### src/rtl/rom_stream_reader.sv
// Sequencer in front of a registered-output ROM: walks length words from base_addr
// and delivers them as a valid/ready stream. Optional ROM_READER_LOOP_EN adds pass looping.
module rom_stream_reader #(
    parameter int DATA_WIDTH = 32,
    parameter int ADDR_WIDTH = 2,
    parameter int LEN_WIDTH  = ADDR_WIDTH + 1
) (
    input  logic                  clk,
    input  logic                  rst_b,
    input  logic                  start,
    input  logic [ADDR_WIDTH-1:0] base_addr,
    input  logic [LEN_WIDTH-1:0]  length,
`ifdef ROM_READER_LOOP_EN
    input  logic                  loop,
`endif
    output logic                  busy,
    output logic                  done,
    output logic                  rom_rd_en,
    output logic [ADDR_WIDTH-1:0] rom_addr,
    input  logic [DATA_WIDTH-1:0] rom_data,
    output logic                  out_valid,
    input  logic                  out_ready,
    output logic [DATA_WIDTH-1:0] out_data
);

    localparam int ACW = LEN_WIDTH + 1;

    typedef enum logic [1:0] {
        S_IDLE,
        S_RUN,
        S_DRAIN
    } state_e;

    state_e                state_q, state_d;
    logic [ADDR_WIDTH-1:0] ptr_q, ptr_d;
    logic [ADDR_WIDTH-1:0] addr_q, addr_d;
    logic [LEN_WIDTH-1:0]  issue_cnt_q, issue_cnt_d;
    logic [ACW-1:0]        accept_cnt_q, accept_cnt_d;
    logic                  inflight_q, inflight_d;
    logic [1:0]            occ_q, occ_d;
    logic [DATA_WIDTH-1:0] head_q, head_d;
    logic [DATA_WIDTH-1:0] tail_q, tail_d;
    logic                  done_q, done_d;
`ifdef ROM_READER_LOOP_EN
    logic [ADDR_WIDTH-1:0] base_q, base_d;
    logic [LEN_WIDTH-1:0]  len_q, len_d;
`endif

    logic       pop;
    logic       rd_en;
    logic [1:0] level;

    always_comb begin
        state_d      = state_q;
        ptr_d        = ptr_q;
        issue_cnt_d  = issue_cnt_q;
        accept_cnt_d = accept_cnt_q;
        head_d       = head_q;
        tail_d       = tail_q;
        occ_d        = occ_q;
        done_d       = 1'b0;
`ifdef ROM_READER_LOOP_EN
        base_d       = base_q;
        len_d        = len_q;
`endif

        pop   = (occ_q != 2'd0) && out_ready;
        // words buffered or in flight once this cycle's pop retires
        level = occ_q + {1'b0, inflight_q} - {1'b0, pop};
        rd_en = (state_q == S_RUN) && (issue_cnt_q != '0) && (level < 2'd2);

        rom_addr   = rd_en ? ptr_q : addr_q;
        addr_d     = rom_addr;
        inflight_d = rd_en;

        if (rd_en) begin
            ptr_d       = ptr_q + ADDR_WIDTH'(1);
            issue_cnt_d = issue_cnt_q - LEN_WIDTH'(1);
        end
        if (pop) begin
            accept_cnt_d = accept_cnt_q - ACW'(1);
        end

        if (inflight_q && pop) begin
            if (occ_q == 2'd2) begin
                head_d = tail_q;
                tail_d = rom_data;
            end else begin
                head_d = rom_data;
            end
        end else if (inflight_q) begin
            if (occ_q == 2'd0) begin
                head_d = rom_data;
            end else begin
                tail_d = rom_data;
            end
            occ_d = occ_q + 2'd1;
        end else if (pop) begin
            if (occ_q == 2'd2) begin
                head_d = tail_q;
            end
            occ_d = occ_q - 2'd1;
        end

        unique case (state_q)
            S_IDLE: begin
                if (start) begin
                    if (length != '0) begin
                        state_d      = S_RUN;
                        ptr_d        = base_addr;
                        issue_cnt_d  = length;
                        accept_cnt_d = ACW'(length);
`ifdef ROM_READER_LOOP_EN
                        base_d       = base_addr;
                        len_d        = length;
`endif
                    end else begin
                        done_d = 1'b1;
                    end
                end
            end
            S_RUN: begin
                if (rd_en && (issue_cnt_q == LEN_WIDTH'(1))) begin
`ifdef ROM_READER_LOOP_EN
                    if (loop) begin
                        ptr_d        = base_q;
                        issue_cnt_d  = len_q;
                        accept_cnt_d = accept_cnt_q - ACW'(pop) + ACW'(len_q);
                    end else begin
                        state_d = S_DRAIN;
                    end
`else
                    state_d = S_DRAIN;
`endif
                end
            end
            S_DRAIN: begin
                if (accept_cnt_d == '0) begin
                    state_d = S_IDLE;
                    done_d  = 1'b1;
                end
            end
            default: state_d = S_IDLE;
        endcase
    end

    always_ff @(posedge clk) begin
        if (!rst_b) begin
            state_q      <= S_IDLE;
            ptr_q        <= '0;
            addr_q       <= '0;
            issue_cnt_q  <= '0;
            accept_cnt_q <= '0;
            inflight_q   <= 1'b0;
            occ_q        <= 2'd0;
            head_q       <= '0;
            tail_q       <= '0;
            done_q       <= 1'b0;
`ifdef ROM_READER_LOOP_EN
            base_q       <= '0;
            len_q        <= '0;
`endif
        end else begin
            state_q      <= state_d;
            ptr_q        <= ptr_d;
            addr_q       <= addr_d;
            issue_cnt_q  <= issue_cnt_d;
            accept_cnt_q <= accept_cnt_d;
            inflight_q   <= inflight_d;
            occ_q        <= occ_d;
            head_q       <= head_d;
            tail_q       <= tail_d;
            done_q       <= done_d;
`ifdef ROM_READER_LOOP_EN
            base_q       <= base_d;
            len_q        <= len_d;
`endif
        end
    end

    assign busy      = (state_q != S_IDLE);
    assign done      = done_q;
    assign rom_rd_en = rd_en;
    assign out_valid = (occ_q != 2'd0);
    assign out_data  = head_q;

endmodule

### config.mk
export PLATFORM = ihp-sg13g2
export DESIGN_NAME = rom_stream_reader
export DESIGN_NICKNAME = d
export VERILOG_FILES = /design/src/rtl/rom_stream_reader.sv
export SDC_FILE = /design/constraint.sdc
export NUM_CORES = 1
export LEC_CHECK = 0
export BUFFER_PORTS_ARGS = -buffer_cell sg13g2_buf_2
export CORE_UTILIZATION = 40
export DETAILED_ROUTE_END_ITERATION = 10
export SLEW_MARGIN = 15
export SYNTH_ARGS = -nofsm -noshare
export SYNTH_HDL_FRONTEND = slang
export SYNTH_SLANG_ARGS = --single-unit
### constraint.sdc
create_clock -name clk -period 2.6 [get_ports clk]
set_clock_uncertainty 0.1 [all_clocks]
set_input_delay 0.13 -clock clk [delete_from_list [all_inputs] [get_ports clk]]
set_output_delay 0.13 -clock clk [all_outputs]
set_load 0.005 [all_outputs]
; ---- After elaboration in Yosys (flattened, before gate mapping)
; Index checks and enable logic that the tools add are counted.
[classes]
add_sub_neg = 7
mul = 0
n_div = 0
order_cmp = 1
n_eq_ne = 11
shifts = 0
mux = 34
bitwise_logic = 1
n_reduce_logical = 20
[ops]
columns = op, n
row1 = $mux 32, 10
row2 = $mux 2, 11
row3 = $mux 4, 4
row4 = $mux 3, 4
row5 = $reduce_bool 3->1, 4
row6 = $ne 2x2->1 const B, 4
row7 = $reduce_bool 2->1, 4
row8 = $pmux 2 s3, 1
row9 = $reduce_and 3->1, 2
row10 = $logic_and 1x1->1, 5
row11 = $add 2x1->2 const B, 2
row12 = $eq 2x2->1 const B, 2
row13 = $logic_not 2->1, 2
row14 = $logic_not 4->1, 1
row15 = $ne 2x1->1 const B, 2
row16 = $reduce_and 4->1, 1
row17 = $sub 4x1->4 const B, 1
row18 = $eq 3x1->1 const B, 1
row19 = $mux 1, 3
row20 = $ne 3x1->1 const B, 1
row21 = $sub 3x1->3 const B, 1
row22 = $add 2x1->2, 1
row23 = $eq 2x1->1 const B, 1
row24 = $lt 2x2->1 const B, 1
row25 = 5 further kinds, 5
[word_totals]
regBits = 81
latchBits = 0
mem_bits_rw = 0
mem_bits_ro = 0
inputBits = 41
out_inout_bits = 38
elab_cells = 84
memories = 0

; ---- Logic depth before layout (Yosys ltp)
; Gate-level depths: netlist of the first run.
[depth]
ltp_word = 9
ltp_mapped = 8

; ---- Worst setup path after synthesis of the first run
; Ideal clock, no wire load.
[synth_path]
kind = flip-flop to flip-flop
start = reg inflight_q
end = reg addr_q[0]
t_arrival_ps = 1052
required_ps = 2383
setup_slack_ps = 1331
stages_incl_launch_ff = 6
path_buffers = 0
period_less_slack_ps = 1269
path_cell_list = dfrbpq_1 -> nor2b_2 -> mux2_2 -> nor3_2 -> mux2_2 -> and2_1
[synth_between]
elab_chain_len = 5
[synth_rtl]
columns = item, line
row1 = "start, declared", 39  ; logic inflight_q, inflight_d;
row2 = "start signal, assigned", 169  ; inflight_q <= inflight_d;
row3 = $add 2x1->2, 69  ; level = occ_q + {1'b0, inflight_q} - {1'b0, pop};
row4 = $sub 2x1->2, 69
row5 = $lt 2x2->1, 70  ; rd_en = (state_q == S_RUN) && (issue_cnt_q != '0) && (level < 2'd2);
row6 = $logic_and 1x1->1, 70
row7 = via rom_rd_en, 18  ; output logic rom_rd_en,
row8 = $mux 2, 72  ; rom_addr = rd_en ? ptr_q : addr_q;
row9 = via rom_addr[0], 19  ; output logic [ADDR_WIDTH-1:0] rom_addr,
row10 = "end signal, assigned", 166  ; addr_q <= addr_d;
row11 = "end, declared", 36  ; logic [ADDR_WIDTH-1:0] addr_q, addr_d;
; The timed path passes the listed nets, and every way through them passes these cells.
; A chain may end at the register's enable or synchronous reset.

; ---- Worst setup path after layout of the first run
[layout_path]
start = reg inflight_q
end = out rom_addr[1]
[layout_between]
elab_chain_len = 5
[layout_rtl]
columns = item, line
row1 = $add 2x1->2, 69
row2 = $sub 2x1->2, 69
row3 = $lt 2x2->1, 70
row4 = $logic_and 1x1->1, 70
row5 = $mux 2, 72
row6 = "end, declared", 19
; No other way between the ends.

==> results of run 1 <==
[cells in the mapped netlist (2+ instances only)]
library cell / count
a21oi_1: 4
and2_1: 38
buf_1: 14
buf_16: 2
buf_2: 7
buf_8: 3
dfrbpq_1: 81
inv_1: 6
mux2_1: 67
mux2_2: 4
nand2_1: 7
nand2b_1: 4
nand3_1: 5
nand4_1: 4
nor2_1: 37
nor2b_1: 38
nor3_1: 37
o21ai_1: 12
or3_1: 2
xnor2_1: 5
[timing repair]
| action | 4_1_cts | 5_1_grt |
|---|---|---|
| setup endpoints to repair | 0 | 0 |
| hold buffers | 41 | 0 |
| resized for setup | 0 | 0 |
| hold endpoints to repair | 68 | 0 |
[placed cells by master (no fill, tap or decap), drive strengths merged, types with 2 or more instances in the layout]
| master | instances |
|---|---|
| nor2 | 37 |
| o21ai | 12 |
| xnor2 | 5 |
| and2 | 38 |
| nand3 | 5 |
| or3 | 2 |
| mux2 | 71 |
| buf | 128 |
| a21o | 2 |
| nor2b | 39 |
| dlygate4sd3 | 41 |
| tiehi | 81 |
| nand2 | 7 |
| inv | 21 |
| a21oi | 4 |
| nor3 | 38 |
| dfrbpq | 81 |
| nand2b | 4 |
| nand4 | 4 |
[critical path: stages, from the launching register on]
cell,delay [ps]
dfrbpq_1,260
nor2b_2,160
mux2_2,220
nor3_2,240
mux2_2,240
buf_2,80
[cell type report]
cell class / instances / share of cell area [%]
inverter: 6 / 0.333
timing repair buffer: 152 / 16.5
tie: 81 / 5.99
sequential: 81 / 40.4
multi-input combinational: 274 / 31.9
clock buffer: 17 / 3.99
clock inverter: 15 / 0.831
[per-stage QoR]
stage | total power, mW | std cells | setup WS [ps]
6_report | 2.85 | 626 | 832
5_1_grt | 2.96 | 626 | 720
4_1_cts | 2.88 | 626 | 808
3_5_place_dp | 2.00 | 553 | 947
3_3_place_gp | 2.00 | 553 | 1010
2_1_floorplan | 1.92 | 468 | 1330
[per-layer routing]
| layer | wire (µm) | GRT usage (%) | vias up | share of wire, % |
|---|---|---|---|---|
| Metal1 | - | - | 1755 | - |
| Metal3 | 5940 | 10.5 | 30 | 45 |
| Metal2 | 7150 | 15.4 | 1381 | 54 |
| Metal5 | 0 | 0 | - | 0 |
| Metal4 | 128 | 0 | 0 | 0.97 |
[power by group]
part	switching, mW	total (mW)	internal (mW)
Clock	0.351	0.833	0.482
Sequential	0.0188	1.77	1.75
Combinational	0.115	0.251	0.136
Total	0.485	2.85	2.37
[final timing paths]
| check | start | endpoint | slack [ps] | cells after the start |
|---|---|---|---|---|
| min reg2reg | out_data[19] | out_data[19] | 210 | 2 |
| min | out_ready | occ_q[0] | 60 | 5 |
| max reg2reg | occ_q[1] | tail_q[10] | 960 | 7 |
| max | inflight_q | rom_addr[1] | 830 | 5 |
[registers in the layout, indices dropped and copies added (netlist names)]
register,cells
occ_q,2
done,1
issue_cnt_q,3
out_data,32
accept_cnt_q,4
tail_q,32
inflight_q,1
state_q,2
ptr_q,2
addr_q,2
[logic make-up (layout without fill, tap and decap cells)]
family                    count (synthesis)  count (layout)  synth area share, %
and+or+nand+nor                         179             179                 21.2
DFF                                      81              81                 53.1
muxes                                    71              71                 17.3
buffers and inverters                    32             190                 4.81
AOI/OAI and AO/OA                        19              19                 2.45
xor gates and xnor gates                  5               5                0.971
other                                     1              81               0.0971
==> summary.md, run 1 <==
| Metric | Value |
|---|---|
| Run status | `finished, violations left` |
| Failing checks | `max-fanout violations` |
| Final Max Slew Viols | `0` |
| CP required | `2370 ps` |
| CP Class | `flip-flop to output pin` |
| DRT Pass-1 Iters | `4` |
| Number of global-route vias before repair | `about 3.4k` |
| Tcrit/Tclk final | `68.0%` |
| Worst-Skew Late Latency | `340 ps` |
| Antenna-violating nets left | `0` |
| Avg Synthesized Cell Area | `19.3 µm²` |
| Top cell type by total area after synthesis | `dfrbpq_1` |
| WL/cell | `21.1 µm` |
| Gpl congestion | `0.496` |
| Final Hold Vio Count | `0` |
| Top FF cell, synth | `dfrbpq_1` |
| Leakage power | `573 nW` |
| Critical Path Source Type | `flip-flop` |
| Synth Cell Area | `7470 µm²` |
| Crit path DAT | `roughly 1500 ps` |
| Final setup vio count | `0` |
| GRT Overall Usage | `6.36%` |
| Root Buffer | `buf_4` |
| Syn-to-layout area delta | `31.4%` |
| Syn Inst Count | `approximately 390` |
| Initial core utilization | `around two fifths` |
| Longest Clk Path Bufs | `2` |
| Die Span Y | `172 µm` |
| Rel. slew slack | `84.0%` |
| Design area | `9820 µm²` |
| Final #Nets | `654` |
| Setup repair bufs after CTS | `0` |
| Storage cell area | `3970 µm²` |
| Top cells by area, synth | `dfrbpq_1, mux2_1, and2_1` |
| Clock transition at path regs | `approximately 40 ps` |
| Number of synthesized register bits | `81` |
| Num CTS Buffers | `17` |
| Initial antenna violation count | `0` |
| Filler instances | `1003` |
| Placed Instance Area | `8680 µm²` |
| Die Width | `172 µm` |
| DR vias | `3166` |
| Yosys warns | `1` |
| Ant diodes | `0` |
| Core area | `18000 µm²` |
| Vias per Instance | `between 5 and 6` |
| RSZ-0062 raised after global routing | `false` |
| Setup TNS | `0 ps` |
| First DRT Iteration DRCs | `~100` |
| Tap Count | `0` |
| # clock sinks | `81` |
| CP Max Fanout | `7` |
| Pins over their fanout limit | `1` |
| Top-Level Pins | `between 70 and 80` |
| Worst slew pin tran | `400 ps` |
| Crit path capture type | `output pin` |
| Routed wire length | `around 13000 µm` |
| Area taken by multi-input logic gates | `3140 µm²` |
| Yosys top cell area share | `53.1%` |
| Peak supply drop | `between 2 and 3 mV` |
| Min-Delay Path Class | `input pin to flip-flop` |
| Port buffer count | `between 70 and 80` |
| Share of layout cells above drive strength 1 | `16.8%` |
| Final Critical Period | `between 1500 and 2000 ps` |
| Synth cell types | `31` |
| Remaining global-route overflow | `0` |
| Worst Hold Slack | `roughly 62 ps` |
| Finished Core Util | `54.4%` |
| # rows | `35` |
| Power per cell area | `between 200 and 300 nW/µm²` |
| Largest net degree at the start of global routing | `17` |
| DR DRC count | `0` |
| Max-Cap Viols | `0` |
| FMAX | `566 MHz` |
| H-tree level count | `4` |
| CTS tree | `built` |
| First-pass GRT wire length | `21400 µm` |
| Die ar. | `29500 µm²` |
| Detailed-placement wirelength estimate | `slightly below 10000 µm` |
| Sequential fraction of the synthesis area | `53.1%` |
(Power assumes the default switching activity.)
==> run 2, diff against run 1 <==
- clock period: 2.6 -> 1.64 ns (I/O delays scaled with it)
==> run 2 against run 1 <==
Final area is 0.54% higher. Via count decreased by 0.32%. Largest power group unchanged. Highest routed layer unchanged. First-iteration DRC count up 56%. Critical endpoint is now rom_addr[0]. Utilization rose by 0.29 points. The run still ends with max-fanout violations unresolved.
==> summary.md, run 2 (synthesized netlist as in run 1, its figures left out) <==
| Metric | Value |
|---|---|
| Run status | `finished, violations left (unchanged)` |
| Failing checks | `max-fanout violations (unchanged)` |
| Gpl congestion | `0.490 (was 0.496)` |
| Final Max Slew Viols | `0 (unchanged)` |
| Pins over their fanout limit | `1 (unchanged)` |
| DR DRC count | `0 (unchanged)` |
| First-pass GRT wire length | `21800 µm (was 21400 µm)` |
| Root Buffer | `buf_4 (unchanged)` |
| Rel. slew slack | `89.6% (was 84.0%)` |
| Slowest stage delay, CP | `220 ps (was 260 ps)` |
| Die Span Y | `172 µm (unchanged)` |
| Final #Nets | `659 (was 654)` |
| Final Critical Period | `about 1500 ps` |
| Placed Instance Area | `8700 µm² (was 8680 µm²)` |
| Antenna-violating nets left | `0 (unchanged)` |
| Initial antenna violation count | `0 (unchanged)` |
| Num CTS Buffers | `17 (unchanged)` |
| Syn-to-layout area delta | `32.1% (was 31.4%)` |
| FMAX | `651 MHz` |
| First DRT Iteration DRCs | `159 (was 102)` |
| CTS tree | `built (unchanged)` |
| Most common cell after layout, fill and taps aside | `buf_2` |
| Dpl cells | `556 (was 553)` |
| Design area | `9870 µm² (was 9820 µm²)` |
| GRT Overall Usage | `6.41% (was 6.36%)` |
| CP required | `1460 ps (was 2370 ps)` |
| Peak supply drop | `4.05 mV (was 2.57 mV)` |
| CP max stage cell | `mux2_2 (was dfrbpq_1)` |
| Remaining global-route overflow | `0 (unchanged)` |
| Worst slew pin tran | `260 ps (was 400 ps)` |
| Power per cell area | `458 nW/µm² (was 291 nW/µm²)` |
| Routed wire length | `13400 µm (was 13200 µm)` |
| Worst path bufs/invs | `2 (was 1)` |
| Critical Path Source Type | `flip-flop (unchanged)` |
| Core area | `18000 µm² (unchanged)` |
| # clock sinks | `81 (unchanged)` |
| Cell family with most CP delay | `simple AND/OR/NAND/NOR gates (was multiplexers)` |
| Fin cells | `631 (was 626)` |
| DRT Pass-1 Iters | `4 (unchanged)` |
| Longest Clk Path Bufs | `2 (unchanged)` |
| R2R depth | `7 (unchanged)` |
| Final setup vio count | `0 (unchanged)` |
| Vias per Instance | `5.00 (was 5.06)` |
| Crit path capture type | `output pin (unchanged)` |
| Ant diodes | `0 (unchanged)` |
| RSZ-0062 raised after global routing | `false (unchanged)` |
| Leakage power | `565 nW (was 573 nW)` |
| Number of global-route vias before repair | `3508 (was 3410)` |
| WL/cell | `21.3 µm (was 21.1 µm)` |
| Share of layout cells above drive strength 1 | `17.3% (was 16.8%)` |
| CP Class | `flip-flop to output pin (unchanged)` |
| Tcrit/Tclk final | `93.6%` |
| Initial core utilization | `41.4% (unchanged)` |
| Worst Hold Depth | `5 (unchanged)` |
| Min-Delay Path Class | `input pin to flip-flop (unchanged)` |
| Worst slack, placed | `279 ps (was 947 ps)` |
| Clock transition at path regs | `30 ps (was 40 ps)` |
| # rows | `35 (unchanged)` |
| Top-Level Pins | `79 (unchanged)` |
| CP Max Fanout | `6 (was 7)` |
| Setup TNS | `0 ps (unchanged)` |
| Worst Hold Slack | `16.6 ps (was 61.7 ps)` |
| Most frequent cells in the layout | `buf_2, tiehi, dfrbpq_1 (was dfrbpq_1, tiehi, buf_2)` |
| Stages on worst setup path | `6 (was 5)` |
| Final Hold Vio Count | `0 (unchanged)` |
| Worst-Skew Late Latency | `330 ps (was 340 ps)` |
| Port buffer count | `78 (unchanged)` |
| H-tree level count | `4 (unchanged)` |
| DR vias | `3156 (was 3166)` |
| Max-Cap Viols | `0 (unchanged)` |
| Die ar. | `29500 µm² (unchanged)` |
| Detailed-placement wirelength estimate | `10100 µm (was 9680 µm)` |
| Die Width | `172 µm (unchanged)` |
| Crit path cell chain | `buf_1 > nor2b_1 > a21o_2 > nor3_2 > mux2_2 > buf_2 (was nor2b_2 > mux2_2 > nor3_2 > mux2_2 > buf_2)` |
| Largest net degree at the start of global routing | `17 (unchanged)` |
| Tap Count | `0 (unchanged)` |
| Worst setup margin | `105 ps (was 832 ps)` |
| Crit path DAT | `1350 ps (was 1540 ps)` |
-- run 2: changes by cell type in the layout (fill, tap and decap cells not counted) --
cell / before / now
dfrbpq_2: 0 / 2
dfrbpq_1: 81 / 79
dlygate4sd3_1: 41 / 42
buf_2: 80 / 82
buf_1: 31 / 33
-- run 2: final cells by class --
| class | count | area (µm²) |
|---|---|---|
| tie | 81 | 588 |
| clock inverter | 15 | 81.6 |
| clock buffer | 17 | 392 |
| inverter | 6 | 32.7 |
| timing repair buffer | 157 | 1670 |
| fill | 1032 | 8160 |
| multi-input combinational | 274 | 3140 |
| sequential | 81 | 3970 |
-- run 2: timing repair --
item / CTS / global route
pin swaps: 1 / 0
endpoints found under the hold margin: 73 / 0
setup buffers: 1 / 0
setup endpoints to repair: 2 / 3
hold buffers: 42 / 0
resized for setup: 0 / 2
-- run 2: worst min-delay path: cells and delay by family --
family / cells / cell delay [ps]
AND/OR/NAND/NOR: 2 / 120
AO/OA/AOI/OAI: 1 / 50
buffers and inverters: 1 / 90
XOR/XNOR: 1 / 70
-- run 2: worst paths after layout --
check / start / to / slack [ps]
max reg2reg: occ_q[1] / out_data[22] / 270
max: occ_q[1] / rom_addr[0] / 100
min reg2reg: out_data[21] / out_data[21] / 200
min: out_ready / occ_q[0] / 20
-- run 2: through the flow --
step | power [mW] | utilization [%]
3_5_place_dp | 3.18 | 48.2
2_1_floorplan | 3.04 | -
5_1_grt | 4.69 | 54.7
3_3_place_gp | 3.17 | 48.2
6_report | 4.52 | 54.7
4_1_cts | 4.56 | 54.7
-- run 2: power breakdown --
part           total [mW]  switching, mW  internal, mW
registers            2.81         0.0301          2.78
logic               0.404          0.186         0.218
clock network        1.31          0.545         0.763
total                4.52          0.762          3.76
-- run 2: layer usage --
layer | GRT usage, % | routed length (µm) | vias to the layer above
Metal1 | - | - | 1761
Metal2 | 16.1 | 7550 | 1377
Metal3 | 10.2 | 5820 | 18
Metal4 | 0 | 73 | 0
Metal5 | 0 | 0 | -
==> run 3, diff against run 2 <==
--- a/config.mk
+++ b/config.mk
@@ -7,5 +7,7 @@
 export LEC_CHECK = 0
 export BUFFER_PORTS_ARGS = -buffer_cell sg13g2_buf_2
+export CORE_MARGIN = 20
 export CORE_UTILIZATION = 40
+export CTS_BUF_LIST = sg13g2_buf_4
 export DETAILED_ROUTE_END_ITERATION = 10
 export SLEW_MARGIN = 15
==> constraint.sdc (replaced) <==
create_clock -name clk -period 1.64 [get_ports clk]
set_clock_uncertainty 0.1 [all_clocks]
set_input_delay 0.082 -clock clk [delete_from_list [all_inputs] [get_ports clk]]
set_output_delay 0.082 -clock clk [all_outputs]
set_load 0.02 [all_outputs]
==> run 3 against run 2 <==
The run still ends with max-fanout violations unresolved. Critical path depth down 1. First-iteration DRC count is 35% lower. Cell count is 0.48% higher. Non-clock buffer count grew 3. Power shrank 8.8%. Combinational power up 8.7%. Count of clock-buffer cells in the layout stayed put. Sequential power about the same. Setup slack worse by 23 ps. Sequential share of layout area rose by 0.46 points. Via count is 0.63% higher.
==> summary.md, run 3 (synthesized netlist as in run 1, its figures left out) <==
| Metric | Value |
|---|---|
| Run status | `finished, violations left (unchanged)` |
| Failing checks | `max-fanout violations (unchanged)` |
| Design area | `9760 µm² (was 9870 µm²)` |
| Ant diodes | `0 (unchanged)` |
| Clock transition at path regs | `40 ps (was 30 ps)` |
| Cell family with most CP delay | `multiplexers (was simple AND/OR/NAND/NOR gates)` |
| Worst Hold Depth | `5 (unchanged)` |
| Stages on worst setup path | `5 (was 6)` |
| Syn-to-layout area delta | `30.6% (was 32.1%)` |
| Max-Cap Viols | `0 (unchanged)` |
| Filler instances | `1010 (was 1032)` |
| Vias per Instance | `5.01 (was 5.00)` |
| Detailed-placement wirelength estimate | `10600 µm (was 10100 µm)` |
| Power per cell area | `422 nW/µm² (was 458 nW/µm²)` |
| Largest net degree at the start of global routing | `17 (unchanged)` |
| Most frequent cells in the layout | `buf_2, tiehi, dfrbpq_1 (unchanged)` |
| Worst-Skew Late Latency | `290 ps (was 330 ps)` |
| Longest Clk Path Bufs | `2 (unchanged)` |
| Remaining global-route overflow | `0 (unchanged)` |
| Num CTS Buffers | `17 (unchanged)` |
| CTS tree | `built (unchanged)` |
| Crit path cell chain | `nor2b_2 > mux2_2 > nor3_2 > mux2_2 > buf_2 (was buf_1 > nor2b_1 > a21o_2 > nor3_2 > mux2_2 > buf_2)` |
| CP Class | `flip-flop to output pin (unchanged)` |
| Die Span Y | `177 µm (was 172 µm)` |
| Final setup vio count | `0 (unchanged)` |
| Leakage power | `572 nW (was 565 nW)` |
| DR DRC count | `0 (unchanged)` |
| Share of layout cells above drive strength 1 | `17.8% (was 17.3%)` |
| Most used cell, CP | `mux2_2` |
| Overall Power | `4.12 mW (was 4.52 mW)` |
| Core area | `18000 µm² (unchanged)` |
| H-tree level count | `4 (unchanged)` |
| Storage cell area | `3970 µm² (unchanged)` |
| Pins over their fanout limit | `1 (unchanged)` |
| Placed Instance Area | `8720 µm² (was 8700 µm²)` |
| CP max stage cell | `dfrbpq_2 (was mux2_2)` |
| Number of global-route vias before repair | `3459 (was 3508)` |
| First-pass GRT wire length | `22100 µm (was 21800 µm)` |
| Final Max Slew Viols | `0 (unchanged)` |
| Antenna-violating nets left | `0 (unchanged)` |
| First DRT Iteration DRCs | `104 (was 159)` |
| Tcrit/Tclk final | `95.0% (was 93.6%)` |
| Gpl congestion | `0.510 (was 0.490)` |
| Crit path capture type | `output pin (unchanged)` |
| Top-Level Pins | `79 (unchanged)` |
| Finished Core Util | `54.1% (was 54.7%)` |
| R2R depth | `7 (unchanged)` |
| Initial core utilization | `41.4% (unchanged)` |
| Slowest stage delay, CP | `230 ps (was 220 ps)` |
| DRT Pass-1 Iters | `4 (unchanged)` |
| # rows | `35 (unchanged)` |
| Min-Delay Path Class | `input pin to flip-flop (unchanged)` |
| GRT Overall Usage | `6.24% (was 6.41%)` |
| Tap Count | `0 (unchanged)` |
| Final Critical Period | `1560 ps (was 1540 ps)` |
| Routed wire length | `13800 µm (was 13400 µm)` |
| Root Buffer | `buf_4 (unchanged)` |
| # clock sinks | `81 (unchanged)` |
| Area taken by multi-input logic gates | `3140 µm² (unchanged)` |
| FMAX | `642 MHz (was 651 MHz)` |
| CP Max Fanout | `7 (was 6)` |
| Final Hold Vio Count | `0 (unchanged)` |
| Worst path bufs/invs | `1 (was 2)` |
| Worst slew pin tran | `222 ps (was 260 ps)` |
| Peak supply drop | `2.76 mV (was 4.05 mV)` |
| WL/cell | `21.8 µm (was 21.3 µm)` |
| Most common cell after layout, fill and taps aside | `buf_2 (unchanged)` |
| Die ar. | `31200 µm² (was 29500 µm²)` |
| Port buffer count | `78 (unchanged)` |
| Initial antenna violation count | `0 (unchanged)` |
| Final #Nets | `662 (was 659)` |
| Die Width | `177 µm (was 172 µm)` |
| CP required | `1460 ps (about the same)` |
| Critical Path Source Type | `flip-flop (unchanged)` |
| Rel. slew slack | `91.1% (was 89.6%)` |
| DR vias | `3176 (was 3156)` |
| Crit path DAT | `1380 ps (was 1350 ps)` |
==> run 3: changes by cell type in the layout (fill, tap and decap cells not counted), sizes merged <==
| cell | previous run | this run |
|---|---|---|
| buf | 132 | 136 |
| dlygate4sd3 | 42 | 41 |
==> run 3: worst min-delay path, stage by stage <==
cell      delay [ps]
buf_2            100
nand2b_1          90
o21ai_1           50
xnor2_1           80
nor2_1            30
==> run 3: layout make-up <==
type,count,share of cell area (%)
Sequential cell,81,40.7
Multi-Input combinational cell,274,32.1
Timing Repair Buffer,160,17.5
Tie cell,81,6.02
Clock buffer,17,2.53
Clock inverter,15,0.836
Inverter,6,0.335
==> run 3: worst paths after layout <==
| path | endpoint | from | slack, ps |
|---|---|---|---|
| setup reg to reg | ptr_q[0] | inflight_q | 230 |
| setup / recovery | rom_addr[1] | inflight_q | 80 |
| hold / removal | occ_q[0] | out_ready | 80 |
| hold reg to reg | out_data[27] | out_data[27] | 210 |
==> run 3: what timing repair did <==
action / CTS / global route
setup endpoints to repair: 2 / 3
hold buffers: 41 / 0
setup buffers: 2 / 3
pin swaps: 1 / 1
gates resized for setup: 0 / 4
hold endpoints to repair: 72 / 0
==> run 3: power breakdown <==
group / internal (mW) / switching [mW]
Clock: 0.406 / 0.477
Sequential: 2.77 / 0.0317
Combinational: 0.220 / 0.219
Total: 3.40 / 0.728
==> run 3: metal layers <==
layer	global-route usage, %	vias up	routed length (µm)
Metal1	-	1769	-
Metal2	15.6	1390	7390
Metal3	9.99	17	6340
Metal5	0	-	0
Metal4	0	0	74
==> run 3: metrics by stage <==
| step | instances | TNS, ps | setup slack (ps) | hold WS (ps) |
|---|---|---|---|---|
| after floorplan | 468 | 0 | 249 | 87.1 |
| after global placement | 556 | 0 | 266 | 155 |
| after detailed placement | 556 | 0 | 245 | 185 |
| after CTS | 631 | 0 | 11.5 | 64.2 |
| after global routing | 634 | -39.0 | -18.2 | 74.7 |
| final | 634 | 0 | 82.1 | 82.0 |
